[config.mk]
export PLATFORM = ihp-sg13g2
export DESIGN_NAME = dp_tap_ctrl
export DESIGN_NICKNAME = d
export VERILOG_FILES = /design/src/rtl/dp_tap_ctrl.sv
export SDC_FILE = /design/constraint.sdc
export NUM_CORES = 1
export LEC_CHECK = 0
export ABC_CLOCK_PERIOD_IN_PS = 1000
export BUFFER_PORTS_ARGS = -buffer_cell sg13g2_buf_2
export CAP_MARGIN = 20
export CORE_AREA = 30 30 93 96
export CTS_CLUSTER_DIAMETER = 120
export DETAILED_ROUTE_END_ITERATION = 7
export DIE_AREA = 0 0 123 126
export GPL_TIMING_DRIVEN = 1
export MAX_ROUTING_LAYER = Metal4
export PLACE_DENSITY_LB_ADDON = 0.3
export SETUP_SLACK_MARGIN = 0.5
export SLEW_MARGIN = 20
export SYNTH_ARGS = -nofsm -noshare
export SYNTH_HDL_FRONTEND = slang
export SYNTH_SLANG_ARGS = --single-unit
[constraint.sdc]
create_clock -name tck -period 1 [get_ports tck]
set_input_delay 0.1 -clock tck [delete_from_list [all_inputs] [get_ports tck]]
set_output_delay 0.1 -clock tck [all_outputs]
set_load 0.02 [all_outputs]
[src/rtl/dp_tap_ctrl.sv]
// dp_tap_ctrl: IEEE 1149.1 TAP controller and instruction register for the RISC-V debug
// transport. Drives the DR strobes and bsr_sel of dp_mux_dr, and muxes the IR shift path
// with the returned DR serial data onto tdo.
//
// Ports:
//   tck         in   TAP clock (only clock)
//   trstn       in   asynchronous active-low reset
//   tms         in   test mode select, sampled on posedge tck
//   tdi         in   test data in, sampled on posedge tck
//   tdo         out  test data out, updated on negedge tck
//   tdo_oe      out  tdo output enable, high while shifting IR or DR
//   dr_sdo      in   serial out of the selected DR
//   capture_dr  out  state is CAPTURE_DR
//   shift_dr    out  state is SHIFT_DR
//   clk_dr      out  DR clock enable (capture_dr | shift_dr), qualifies tck
//   update_dr   out  state is UPDATE_DR
//   bsr_sel     out  DR select: 0 IDCODE, 1 DTMCS, 2 DMI, 3 BYPASS
//   tap_state   out  current TAP state encoding
module dp_tap_ctrl #(
    parameter int unsigned     IR_W      = 5,
    parameter logic [IR_W-1:0] IR_IDCODE = 5'h01,
    parameter logic [IR_W-1:0] IR_DTMCS  = 5'h10,
    parameter logic [IR_W-1:0] IR_DMI    = 5'h11,
    parameter logic [IR_W-1:0] IR_BYPASS = 5'h1F
) (
    input  logic       tck,
    input  logic       trstn,
    input  logic       tms,
    input  logic       tdi,
    output logic       tdo,
    output logic       tdo_oe,
    input  logic       dr_sdo,
    output logic       capture_dr,
    output logic       shift_dr,
    output logic       clk_dr,
    output logic       update_dr,
    output logic [3:0] bsr_sel,
    output logic [3:0] tap_state
);

    // Encodings match the 1149.1 state table so tap_state is directly comparable.
    typedef enum logic [3:0] {
        StTlr   = 4'hF,
        StRti   = 4'hC,
        StSelDr = 4'h7,
        StCapDr = 4'h6,
        StShDr  = 4'h2,
        StEx1Dr = 4'h1,
        StPaDr  = 4'h3,
        StEx2Dr = 4'h0,
        StUpdDr = 4'h5,
        StSelIr = 4'h4,
        StCapIr = 4'hE,
        StShIr  = 4'hA,
        StEx1Ir = 4'h9,
        StPaIr  = 4'hB,
        StEx2Ir = 4'h8,
        StUpdIr = 4'hD
    } tap_state_e;

    tap_state_e state_q, state_d;

    logic [IR_W-1:0] ir_shift_q;
    logic [IR_W-1:0] ir_q;

    // ------------------------------------------------------------------
    // TAP state machine
    // ------------------------------------------------------------------
    always_ff @(posedge tck or negedge trstn) begin
        if (!trstn) begin
            state_q <= StTlr;
        end else begin
            state_q <= state_d;
        end
    end

    always_comb begin
        state_d = state_q;
        unique case (state_q)
            StTlr:   state_d = tms ? StTlr   : StRti;
            StRti:   state_d = tms ? StSelDr : StRti;
            StSelDr: state_d = tms ? StSelIr : StCapDr;
            StCapDr: state_d = tms ? StEx1Dr : StShDr;
            StShDr:  state_d = tms ? StEx1Dr : StShDr;
            StEx1Dr: state_d = tms ? StUpdDr : StPaDr;
            StPaDr:  state_d = tms ? StEx2Dr : StPaDr;
            StEx2Dr: state_d = tms ? StUpdDr : StShDr;
            StUpdDr: state_d = tms ? StSelDr : StRti;
            StSelIr: state_d = tms ? StTlr   : StCapIr;
            StCapIr: state_d = tms ? StEx1Ir : StShIr;
            StShIr:  state_d = tms ? StEx1Ir : StShIr;
            StEx1Ir: state_d = tms ? StUpdIr : StPaIr;
            StPaIr:  state_d = tms ? StEx2Ir : StPaIr;
            StEx2Ir: state_d = tms ? StUpdIr : StShIr;
            StUpdIr: state_d = tms ? StSelDr : StRti;
        endcase
    end

    // Moore decodes of the registered state: stable for the whole tck cycle.
    always_comb begin
        capture_dr = (state_q == StCapDr);
        shift_dr   = (state_q == StShDr);
        clk_dr     = (state_q == StCapDr) || (state_q == StShDr);
        update_dr  = (state_q == StUpdDr);
        tap_state  = state_q;
    end

    // ------------------------------------------------------------------
    // Instruction shift register and latch
    // ------------------------------------------------------------------
    always_ff @(posedge tck or negedge trstn) begin
        if (!trstn) begin
            ir_shift_q <= '0;
            ir_q       <= IR_IDCODE;
        end else begin
            if (state_q == StCapIr) begin
                // Fixed 01 capture pattern lets the host verify IR-chain integrity.
                ir_shift_q <= {{(IR_W-2){1'b0}}, 2'b01};
            end else if (state_q == StShIr) begin
                ir_shift_q <= {tdi, ir_shift_q[IR_W-1:1]};
            end

            if (state_q == StUpdIr) begin
                ir_q <= ir_shift_q;
            end else if (state_q == StTlr) begin
                ir_q <= IR_IDCODE;
            end
        end
    end

    // Unknown opcodes, including all-zero, fall back to the 1-bit bypass register.
    always_comb begin
        bsr_sel = 4'd3;
        case (ir_q)
            IR_IDCODE: bsr_sel = 4'd0;
            IR_DTMCS:  bsr_sel = 4'd1;
            IR_DMI:    bsr_sel = 4'd2;
            IR_BYPASS: bsr_sel = 4'd3;
            default:   bsr_sel = 4'd3;
        endcase
    end

    // ------------------------------------------------------------------
    // TDO path, launched on the falling edge so it is stable for the
    // receiver's next rising edge.
    // ------------------------------------------------------------------
    always_ff @(negedge tck or negedge trstn) begin
        if (!trstn) begin
            tdo    <= 1'b0;
            tdo_oe <= 1'b0;
        end else if (state_q == StShIr) begin
            tdo    <= ir_shift_q[0];
            tdo_oe <= 1'b1;
        end else if (state_q == StShDr) begin
            tdo    <= dr_sdo;
            tdo_oe <= 1'b1;
        end else begin
            tdo_oe <= 1'b0;
        end
    end

endmodule

; ---- Word-level counts from Yosys, hierarchy flattened
; Index checks and enable logic that the tools add are counted.
[classes]
n_reduce_logical = 8
eq_ne = 18
n_mux = 22
[op_table]
columns = op, count
row1 = $pmux 4 s12, 1
row2 = $eq 4x4->1 const B, 8
row3 = $mux 5, 4
row4 = $eq 4x3->1 const B, 4
row5 = $mux 2, 6
row6 = $mux 3, 4
row7 = $eq 5x5->1 const B, 2
row8 = $eq 4x2->1 const B, 2
row9 = $pmux 2 s3, 1
row10 = $reduce_bool 2->1, 3
row11 = $eq 5x1->1 const B, 1
row12 = $mux 1, 5
row13 = $eq 4x1->1 const B, 1
row14 = $logic_not 4->1, 1
row15 = $mux 4, 1
row16 = $reduce_or 2->1, 2
row17 = $reduce_or 3->1, 1
row18 = $logic_or 1x1->1, 1
[totals]
out_inout_bits = 14
ff_bits = 16
input_bits = 5
elab_cells = 53

; ---- Longest topological paths before layout
; Gate-level depths: netlist (run 1).
[logic_depth]
ltp_word = 3
mapped_depth = 4
mapped_depth_nobuf = 3

==> flow_summary.json, run 1 <==
{
  "status": "finished, violations left",
  "failed_checks": "negative setup slack",
  "avgSynthCellArea_um2": 17.55,
  "cp_slowest_cell": "dfrbpq_2",
  "leakage_nw": 132.2,
  "grt_setup_unrepaired": "yes",
  "holdPathStages": 2,
  "grtUsageTotal": 0.03763,
  "path_cells": "nor2b_2 > and2_1 > mux2_1",
  "ir_worst_vdd_uv": 6413,
  "synthDistinctLibCells": 26,
  "cp-start-kind": "flop",
  "timing.final.hold_violations": 0,
  "ant_nets": 0,
  "syn_to_final_growth_pct": 55.42,
  "cp_max_fo": 2,
  "setup_tns_ns": -0.4184,
  "skew_ns": 0.03316,
  "dp_hpwl_um": 2083,
  "hold_class": "in -> reg",
  "dieArea_mm2": 0.01550,
  "synth_compound_gate_area_share": 0.07965,
  "p_per_area_mw_per_mm2": 1549,
  "grt_pass1_vias": 662,
  "slew_headroom": 0.9553,
  "rr_worst_depth": 3,
  "layout-drive-gt1-share": 0.4488,
  "required_ns": 0.60,
  "via_per_inst": 5.055,
  "critical-path-max-stage-delay_ns": 0.19,
  "drv_fanout": 0,
  "arrival_ns": 0.74,
  "path_clk_slew_ns": 0.05,
  "power_mw": 3.507,
  "htree_num_levels": 2,
  "cts-buffers-inserted": 5,
  "cts_tree": "built",
  "placed_area_mm2": 0.001644,
  "ioPinCount": 19,
  "cts_buffer_depth": 2,
  "die_h_um": 126,
  "synthXorXnorAreaFrac": 0.009963,
  "ys_ff_latch": 16,
  "portBuffers": 16,
  "clock_sinks": 16,
  "timing.rr.end": "tdo$_DFFE_NN0P_",
  "initial_core_util": 0.3633,
  "nWellTaps": 0,
  "root_buffer": "buf_2",
  "fp.dieW_um": 123,
  "synth-simple-area-share": 0.2130,
  "synthCells": 83,
  "hold_path_end": "tap_state[0]$_DFF_PN1_",
  "num_vias": 642,
  "dr.pass1.iters": 3,
  "final_nets": 131,
  "setup_viol": 7,
  "postLayoutCellArea_mm2": 0.002264,
  "reg2reg_from": "tap_state[0]$_DFF_PN1_",
  "grt_pass1_wl_um": 4500,
  "place_congestion": 0.6406,
  "pre_cts_slack_ns": -0.1690,
  "syn_area_mm2": 0.001457,
  "drc": 0,
  "synth_seq_area_share": 0.5380,
  "crit_type": "reg -> reg",
  "antenna_found_initial": 0,
  "tightest_slew_ns": 0.1121,
  "drv_cap": 0,
  "grt_overflow_total": 0,
  "yosysWarnings": 1,
  "std_cell_rows": 17,
  "whs_ns": 0.1201,
  "rrSetupSlack_ns": -0.14,
  "clkLatencyLatePin_ns": 0.22,
  "setup_ws_ns": -0.1424,
  "worstHoldStart": "tms",
  "drtIter0Drc": 19,
  "num_antenna_cells": 0,
  "cp-end-kind": "flop",
  "muxShareOfSynthArea": 0.08718,
  "synth_comb_area_leader": "simple AND/OR/NAND/NOR gates",
  "core_area_mm2": 0.004010,
  "finalMaxSlewViolations": 0,
  "totalWireLength_um": 3044,
  "grt_max_degree": 9,
  "wl_per_cell_um": 23.97
}
[placed cells by master, fill, tap and decap left out]
master	netlist	routed
a21o_1	1	1
a21oi_1	1	1
a22oi_1	2	2
and2_1	9	6
and2_2	0	3
buf_1	3	14
buf_16	0	4
buf_2	1	14
buf_4	1	1
buf_8	1	15
dfrbpq_1	16	9
dfrbpq_2	0	7
inv_1	4	2
inv_2	1	1
inv_4	0	1
inv_8	0	2
mux2_1	7	7
nand2_1	10	9
nand2_2	0	1
nand2b_1	3	3
nand3_1	1	1
nor2_1	3	2
nor2_2	0	1
nor2b_1	2	1
nor2b_2	1	2
nor3_2	0	2
nor4_2	0	1
o21ai_1	8	8
or2_2	1	1
or3_1	1	1
or3_2	1	1
tielo	1	2
xnor2_1	1	1
[cells in the mapped netlist]
cell type | count | share of area
or2_2 | 1 | 0.0075
nor2_1 | 3 | 0.015
xnor2_1 | 1 | 0.010
and2_1 | 9 | 0.056
nor2b_2 | 1 | 0.0087
nand3_1 | 1 | 0.0062
o21ai_1 | 8 | 0.050
inv_2 | 1 | 0.0050
buf_2 | 1 | 0.0062
tielo | 1 | 0.0050
buf_1 | 3 | 0.015
mux2_1 | 7 | 0.087
nand2b_1 | 3 | 0.019
nor3_1 | 2 | 0.012
nor2b_1 | 2 | 0.012
nor4_1 | 1 | 0.0075
or3_2 | 1 | 0.010
inv_1 | 4 | 0.015
buf_8 | 1 | 0.016
or3_1 | 1 | 0.0087
buf_4 | 1 | 0.010
a21oi_1 | 1 | 0.0062
a21o_1 | 1 | 0.0087
nand2_1 | 10 | 0.050
a22oi_1 | 2 | 0.015
dfrbpq_1 | 16 | 0.54
[sequential cells by signal (all words and copies together), names as in the netlist]
signal / cells
tap_state: 4
ir_shift_q: 5
ir_q: 5
tdo: 1
tdo_oe: 1
[worst max-delay path, delay by kind of cell, from the launching register on]
family | cells | cell delay [ns]
and+or+nand+nor | 2 | 0.21
DFF | 1 | 0.19
muxes | 1 | 0.16
[power by group]
part	switching, mW	internal, mW	total, mW
Clock	0.157	0.138	0.296
Sequential	0.104	1.24	1.34
Combinational	0.734	1.14	1.87
Total	0.994	2.51	3.51
[cell type report]
| class | instances | area (um^2) |
|---|---|---|
| tie | 2 | 14.52 |
| sequential | 16 | 796.5 |
| clock inverter | 2 | 10.89 |
| fill | 217 | 1745 |
| multi-input combinational | 55 | 609.6 |
| timing repair buffer | 40 | 711.2 |
| inverter | 4 | 54.43 |
| clock buffer | 8 | 67.13 |
[routing by layer]
metal   track usage  wire (um)  vias up
Metal1            -          -      367
Metal2      0.07171       1795      275
Metal4            0          0        0
Metal3      0.04030       1248        0
Metal5            -          0        -
[stage by stage]
step | cells | utilization
3_5_place_dp | 105 | 0.4100
6_report | 127 | 0.5647
3_3_place_gp | 105 | 0.4100
4_1_cts | 123 | 0.5466
5_1_grt | 127 | 0.5647
2_1_floorplan | 84 | -
[cells by family (layout without fill, tap and decap cells)]
| logic type | Yosys count | after routing |
|---|---|---|
| buf+inv | 11 | 54 |
| compound gates | 12 | 12 |
| xor+xnor | 1 | 1 |
| simple gates | 35 | 35 |
| flops | 16 | 16 |
| mux | 7 | 7 |
| other cells | 1 | 2 |
[how the worst max path moves through the flow]
stage                                       from              end  slack, ns  depth (start not counted)
after floorplan           tap_state[0]$_DFF_PN1_  tdo$_DFFE_NN0P_      -0.21                          3
after global placement    tap_state[0]$_DFF_PN1_  tdo$_DFFE_NN0P_      -0.15                          3
after detailed placement  tap_state[0]$_DFF_PN1_  tdo$_DFFE_NN0P_      -0.17                          3
after CTS                 tap_state[0]$_DFF_PN1_  tdo$_DFFE_NN0P_      -0.12                          3
after global routing      tap_state[0]$_DFF_PN1_  tdo$_DFFE_NN0P_      -0.17                          3
final                     tap_state[0]$_DFF_PN1_  tdo$_DFFE_NN0P_      -0.14                          3
[timing repair]
item                       4_1_cts  5_1_grt
hold endpoints to repair         0        0
gates resized for setup         51        5
hold buffers                     0        0
setup buffers                    9        4
pin swaps                        5        7
setup endpoints to repair       38       30
gates cloned                     0        0
Note: power is estimated with default switching activity, not from simulation.
==> run 2, diff against run 1 <==
ABC_AREA = 1   (was not set)
==> run 2 against run 1 <==
  * The run still ends with negative setup slack unresolved
  * Non-clock buffer count is 13 higher
  * Utilization up 3.0 points
  * Largest power group unchanged
  * Synthesized cell count up 22%
  * Worst hold slack got worse by 0.033 ns
  * Die area unchanged
==> flow_summary.json, run 2 <==
{
  "num_vias": 818,
  "ir_worst_vdd_uv": 15640,
  "ys_ff_latch": 16,
  "seq_area_um2": 800.2,
  "cp-start-kind": "flop",
  "netlist.area_leader.share": 0.5180,
  "syn_area_mm2": 0.001513,
  "tightest_slew_ns": 0.1755,
  "grtUsageTotal": 0.04283,
  "dp_hpwl_um": 2411,
  "p_int_mw": 2.443,
  "fin_util": 0.5946,
  "cp_max_fo": 2,
  "status": "finished, violations left",
  "num_antenna_cells": 0,
  "cts_tree": "built",
  "timing.rr.end": "tdo$_DFFE_NN0P_",
  "setup_tns_ns": -0.3399,
  "rrSetupSlack_ns": -0.10,
  "dieArea_mm2": 0.01550,
  "totalWireLength_um": 3527,
  "drv_fanout": 0,
  "hold_buffers": 0,
  "clkLatencyLatePin_ns": 0.21,
  "grt_max_degree": 9,
  "hold_class": "in -> reg",
  "antenna_found_initial": 0,
  "initial_core_util": 0.3774,
  "grt_setup_unrepaired": "yes",
  "startpoint": "tap_state[0]$_DFF_PN1_",
  "drc": 0,
  "std_cell_rows": 17,
  "nWellTaps": 0,
  "postLayoutCellArea_mm2": 0.002384,
  "switching_share": 0.3318,
  "synthDistinctLibCells": 21,
  "required_ns": 0.59,
  "seq_power_share": 0.377,
  "via_per_inst": 5.081,
  "grt_pass1_wl_um": 5198,
  "arrival_ns": 0.70,
  "wl_per_cell_um": 21.91,
  "placed_area_mm2": 0.001715,
  "slew_headroom": 0.9300,
  "reg2reg_from": "tap_state[0]$_DFF_PN1_",
  "cp-end-kind": "flop",
  "setup_ws_ns": -0.1027,
  "yosysWarnings": 1,
  "cts-buffers-inserted": 5,
  "layout_common_cells": "buf_1 (26), buf_2 (21), nand2_1 (17)",
  "layout-drive-gt1-share": 0.4845,
  "avgSynthCellArea_um2": 14.98,
  "finalMaxSlewViolations": 0,
  "route.metal4.wl_um": 166,
  "combPwrFrac": 0.544,
  "skew_ns": 0.03111,
  "ys.flop_type": "dfrbpq_1",
  "fp.dieW_um": 123,
  "switchingPower_mw": 1.213,
  "pre_cts_slack_ns": -0.09943,
  "whs_ns": 0.08681,
  "clockPowerShare": 0.079,
  "fin_cells": 161,
  "final_nets": 165,
  "core_area_mm2": 0.004010,
  "ioPinCount": 19,
  "synth.area.top_cells": "dfrbpq_1 (52%), nand2_1 (9.6%), o21ai_1 (6.6%)",
  "highest_layer": "Metal4",
  "grt_overflow_total": 0,
  "synth_common_cells": "nand2_1 (20), dfrbpq_1 (16), inv_1 (15)",
  "placedCellCount": 126,
  "multi_input_area_um2": 600.6,
  "dr_wl_metal3_um": 1206,
  "setup_viol": 5,
  "portBuffers": 16,
  "timing.final.hold_violations": 0,
  "grt_pass1_vias": 783,
  "post-synth-top-count-cell": "nand2_1",
  "crit_type": "reg -> reg",
  "p_per_area_mw_per_mm2": 1533,
  "ant_nets": 0,
  "synth_seq_area_share": 0.5180,
  "clock_sinks": 16,
  "cts_buffer_depth": 2,
  "htree_num_levels": 2,
  "path_clk_slew_ns": 0.05,
  "leakage_nw": 120.2,
  "wl_metal2_um": 2153,
  "drv_cap": 0,
  "rr_worst_depth": 4,
  "syn_to_final_growth_pct": 57.55,
  "synthCells": 101,
  "dr.pass1.iters": 4,
  "power_mw": 3.656,
  "cp-endpoint": "tdo$_DFFE_NN0P_",
  "place_congestion": 0.6427,
  "die_h_um": 126,
  "failed_checks": "negative setup slack",
  "root_buffer": "buf_2",
  "drtIter0Drc": 58,
  "nFillCells": 227,
  "final_common_cell": "buf_1",
  "yosysTopAreaCell": "dfrbpq_1"
}
run 2: cell families (layout without fill, tap and decap cells):
family	after synthesis	count (layout)	synth area share
AO/OA/AOI/OAI	15	15	0.09110
multiplexers	1	1	0.01319
flip-flops	16	16	0.5180
AND/OR/NAND/NOR	44	44	0.2410
buffers and inverters	23	82	0.1223
other	1	2	0.004796
XOR/XNOR	1	1	0.009593
run 2: how the worst min path moves through the flow:
stage | from | to | slack [ns] | depth (start not counted)
after floorplan | tms | tap_state[2]$_DFF_PN1_ | 0.18 | 1
after global placement | tdi | ir_shift_q[4]$_DFFE_PN0P_ | 0.28 | 3
after detailed placement | ir_q[3]$_DFFE_PN0P_ | ir_q[3]$_DFFE_PN0P_ | 0.28 | 2
after CTS | tdi | ir_shift_q[4]$_DFFE_PN0P_ | 0.08 | 3
after global routing | tdi | ir_shift_q[4]$_DFFE_PN0P_ | 0.08 | 3
final | tdi | ir_shift_q[4]$_DFFE_PN0P_ | 0.09 | 3
run 2: critical path, stage by stage (launching register included):
cell and delay, ns:
dfrbpq_2 0.21, inv_4 0.03, nor2_2 0.06, nand2_2 0.07, mux2_2 0.15
run 2: power groups by stage:
stage	Sequential (mW)	Combinational, mW	Clock [mW]
finish	1.38	1.99	0.289
CTS	1.38	1.77	0.301
detailed placement	1.37	1.14	0.0119
global placement	1.36	1.10	0.0119
global route	1.39	2.13	0.330
floorplan	1.41	0.733	0.0119
run 2: metal layers:
layer | GRT usage | vias to the layer above
Metal1 | - | 443
Metal5 | - | -
Metal3 | 0.03940 | 30
Metal2 | 0.09023 | 345
Metal4 | 0 | 0
run 2: cell type report:
cell class / count / area share
flip-flops and latches: 16 / 0.3356
repair buffers: 53 / 0.3059
inverters: 19 / 0.06773
clock buffers: 8 / 0.02816
clock inverters: 2 / 0.004566
multi-input cells: 61 / 0.2519
tie cells: 2 / 0.006088
run 2: timing repair:
item | in CTS | in global routing
gates resized for setup | 47 | 14
setup endpoints to repair | 37 | 30
pin swaps | 8 | 7
setup buffers | 13 | 13
==> run 3, diff against run 2 <==
CORE_AREA = not set   (was 30 30 93 96)
CORE_MARGIN = 20   (was not set)
CORE_UTILIZATION = 32   (was not set)
DIE_AREA = not set   (was 0 0 123 126)
==> run 3 against run 2 <==
  * The flow still finishes with violations (negative setup slack)
  * Power is 5.7% higher
  * Cell count is 0.62% lower
  * Register-to-register slack worse by 0.02 ns
  * Global-route usage is 1.7 points higher
  * Clock power is 6% higher
  * Clock skew is 0.016 ns higher
  * Clock-buffer cell count stayed put
  * Via count is 2.7% lower
  * Sequential power hardly changed
  * Routed wire length is 2.6% higher
  * Final area is 3.9% higher
==> flow_summary.json, run 3 (synthesis results as in run 2) <==
{
  "drv_fanout": 0,
  "route.metal4.wl_um": 102,
  "portBuffers": 16,
  "htree_num_levels": 2,
  "hold_class": "in -> reg",
  "num_vias": 796,
  "dr_wl_metal3_um": 1345,
  "cp-end-kind": "flop",
  "cp_max_fo": 2,
  "wl_metal2_um": 2170,
  "dieArea_mm2": 0.01183,
  "drtIter0Drc": 44,
  "final_common_cell": "buf_1",
  "final_nets": 164,
  "grt_max_degree": 9,
  "grt_setup_unrepaired": "yes",
  "fin_util": 0.5655,
  "finalMaxSlewViolations": 0,
  "cts_tree": "built",
  "required_ns": 0.61,
  "ioPinCount": 19,
  "core_area_mm2": 0.004380,
  "setup_ws_ns": -0.1209,
  "dp_hpwl_um": 2342,
  "std_cell_rows": 17,
  "cts_buffer_depth": 2,
  "timing.rr.end": "tdo$_DFFE_NN0P_",
  "path_cells": "inv_4 > nor2_2 > nand2_2 > mux2_2",
  "leakage_nw": 139.0,
  "cp-start-kind": "flop",
  "layout-drive-gt1-share": 0.4750,
  "power_mw": 3.863,
  "cp.depth": 4,
  "grt_overflow_total": 0,
  "layout_common_cells": "buf_1 (23), buf_2 (19), nand2_1 (18)",
  "dr.pass1.iters": 4,
  "grt_pass1_wl_um": 5479,
  "fp.dieW_um": 108.8,
  "grt_pass1_vias": 853,
  "critPathTopFamily": "flip-flops",
  "initial_core_util": 0.3455,
  "cts-buffers-inserted": 5,
  "drv_cap": 0,
  "tightest_slew_ns": 0.1940,
  "clock_sinks": 16,
  "cp_slowest_cell": "dfrbpq_2",
  "die_h_um": 108.8,
  "placedCellCount": 127,
  "rrSetupSlack_ns": -0.12,
  "ir_worst_vdd_uv": 17280,
  "num_antenna_cells": 0,
  "metal3_usage": 0.06123,
  "slew_headroom": 0.9226,
  "status": "finished, violations left",
  "place_congestion": 0.6426,
  "via_per_inst": 4.975,
  "clkLatencyLatePin_ns": 0.23,
  "nWellTaps": 0,
  "totalWireLength_um": 3619,
  "rr_worst_depth": 4,
  "timing.final.hold_violations": 0,
  "crit_buf_inv": 1,
  "setup_viol": 4,
  "hold_buffers": 0,
  "grt_use_metal2": 0.1154,
  "nFillCells": 256,
  "critical-path-max-stage-delay_ns": 0.23,
  "syn_to_final_growth_pct": 63.67,
  "skew_ns": 0.04759,
  "fin_cells": 160,
  "ant_nets": 0,
  "worstHoldStart": "tdi",
  "failed_checks": "negative setup slack",
  "p_per_area_mw_per_mm2": 1560,
  "grtUsageTotal": 0.05962,
  "path_clk_slew_ns": 0.06,
  "antenna_found_initial": 0,
  "hold_path_end": "ir_shift_q[4]$_DFFE_PN0P_",
  "holdPathStages": 3,
  "metal4_usage": 0.001609,
  "arrival_ns": 0.73,
  "whs_ns": 0.08440,
  "crit_type": "reg -> reg",
  "wl_per_cell_um": 22.62,
  "grt.busiest_layer": "Metal2",
  "root_buffer": "buf_2",
  "reg2reg_from": "tap_state[0]$_DFF_PN1_",
  "drc": 0
}
==> run 3: changes by cell type in the layout (fill, tap and decap cells not counted), sizes merged <==
cell  previous run  this run
buf             61        60
==> run 3: stage by stage <==
| step | setup WS, ns | setup TNS (ns) | area [um^2] |
|---|---|---|---|
| 6_report | -0.1209 | -0.3914 | 2477 |
| 5_1_grt | -0.1475 | -0.6061 | 2477 |
| 3_3_place_gp | -0.08507 | -0.1334 | 1722 |
| 2_1_floorplan | -0.1742 | -0.2343 | 1550 |
| 3_5_place_dp | -0.1013 | -0.1682 | 1722 |
| 4_1_cts | -0.08436 | -0.2889 | 2243 |
==> run 3: worst max path at each step <==
stage	from	end
final	tap_state[0]$_DFF_PN1_	tdo$_DFFE_NN0P_
after CTS	tdo$_DFFE_NN0P_	tdo
after global placement	tap_state[0]$_DFF_PN1_	tdo$_DFFE_NN0P_
after detailed placement	tap_state[0]$_DFF_PN1_	tdo$_DFFE_NN0P_
after floorplan	tap_state[0]$_DFF_PN1_	tdo$_DFFE_NN0P_
after global routing	tap_state[0]$_DFF_PN1_	tdo$_DFFE_NN0P_
==> run 3: cell type report <==
type,count,area (um^2),share of cell area
timing repair buffer,52,827.4,0.3341
inverter,19,156.0,0.06300
clock buffer,8,67.13,0.02711
multi-input combinational,61,602.4,0.2432
clock inverter,2,10.89,0.004396
tie,2,14.52,0.005861
sequential,16,798.3,0.3223
==> run 3: worst min-delay path: stages <==
cell and delay, ns:
buf_2 0.06, inv_1 0.03, o21ai_1 0.05
==> run 3: where the power goes <==
part | total [mW] | internal, mW | switching [mW]
Combinational | 2.17 | 1.21 | 0.962
Sequential | 1.38 | 1.26 | 0.123
Clock | 0.307 | 0.139 | 0.168
Total | 3.86 | 2.61 | 1.25
==> run 3: what timing repair did <==
action                                 4_1_cts  5_1_grt
pin swaps                                    9        6
setup endpoints to repair                   30       34
endpoints found under the hold margin        0        0
gates resized for setup                     45       21
setup buffers                               14       10
==> run 3: layer usage <==
layer	part of all wire	up-vias
Metal5	0	-
Metal4	0.028	0
Metal3	0.37	12
Metal2	0.60	342
Metal1	-	442
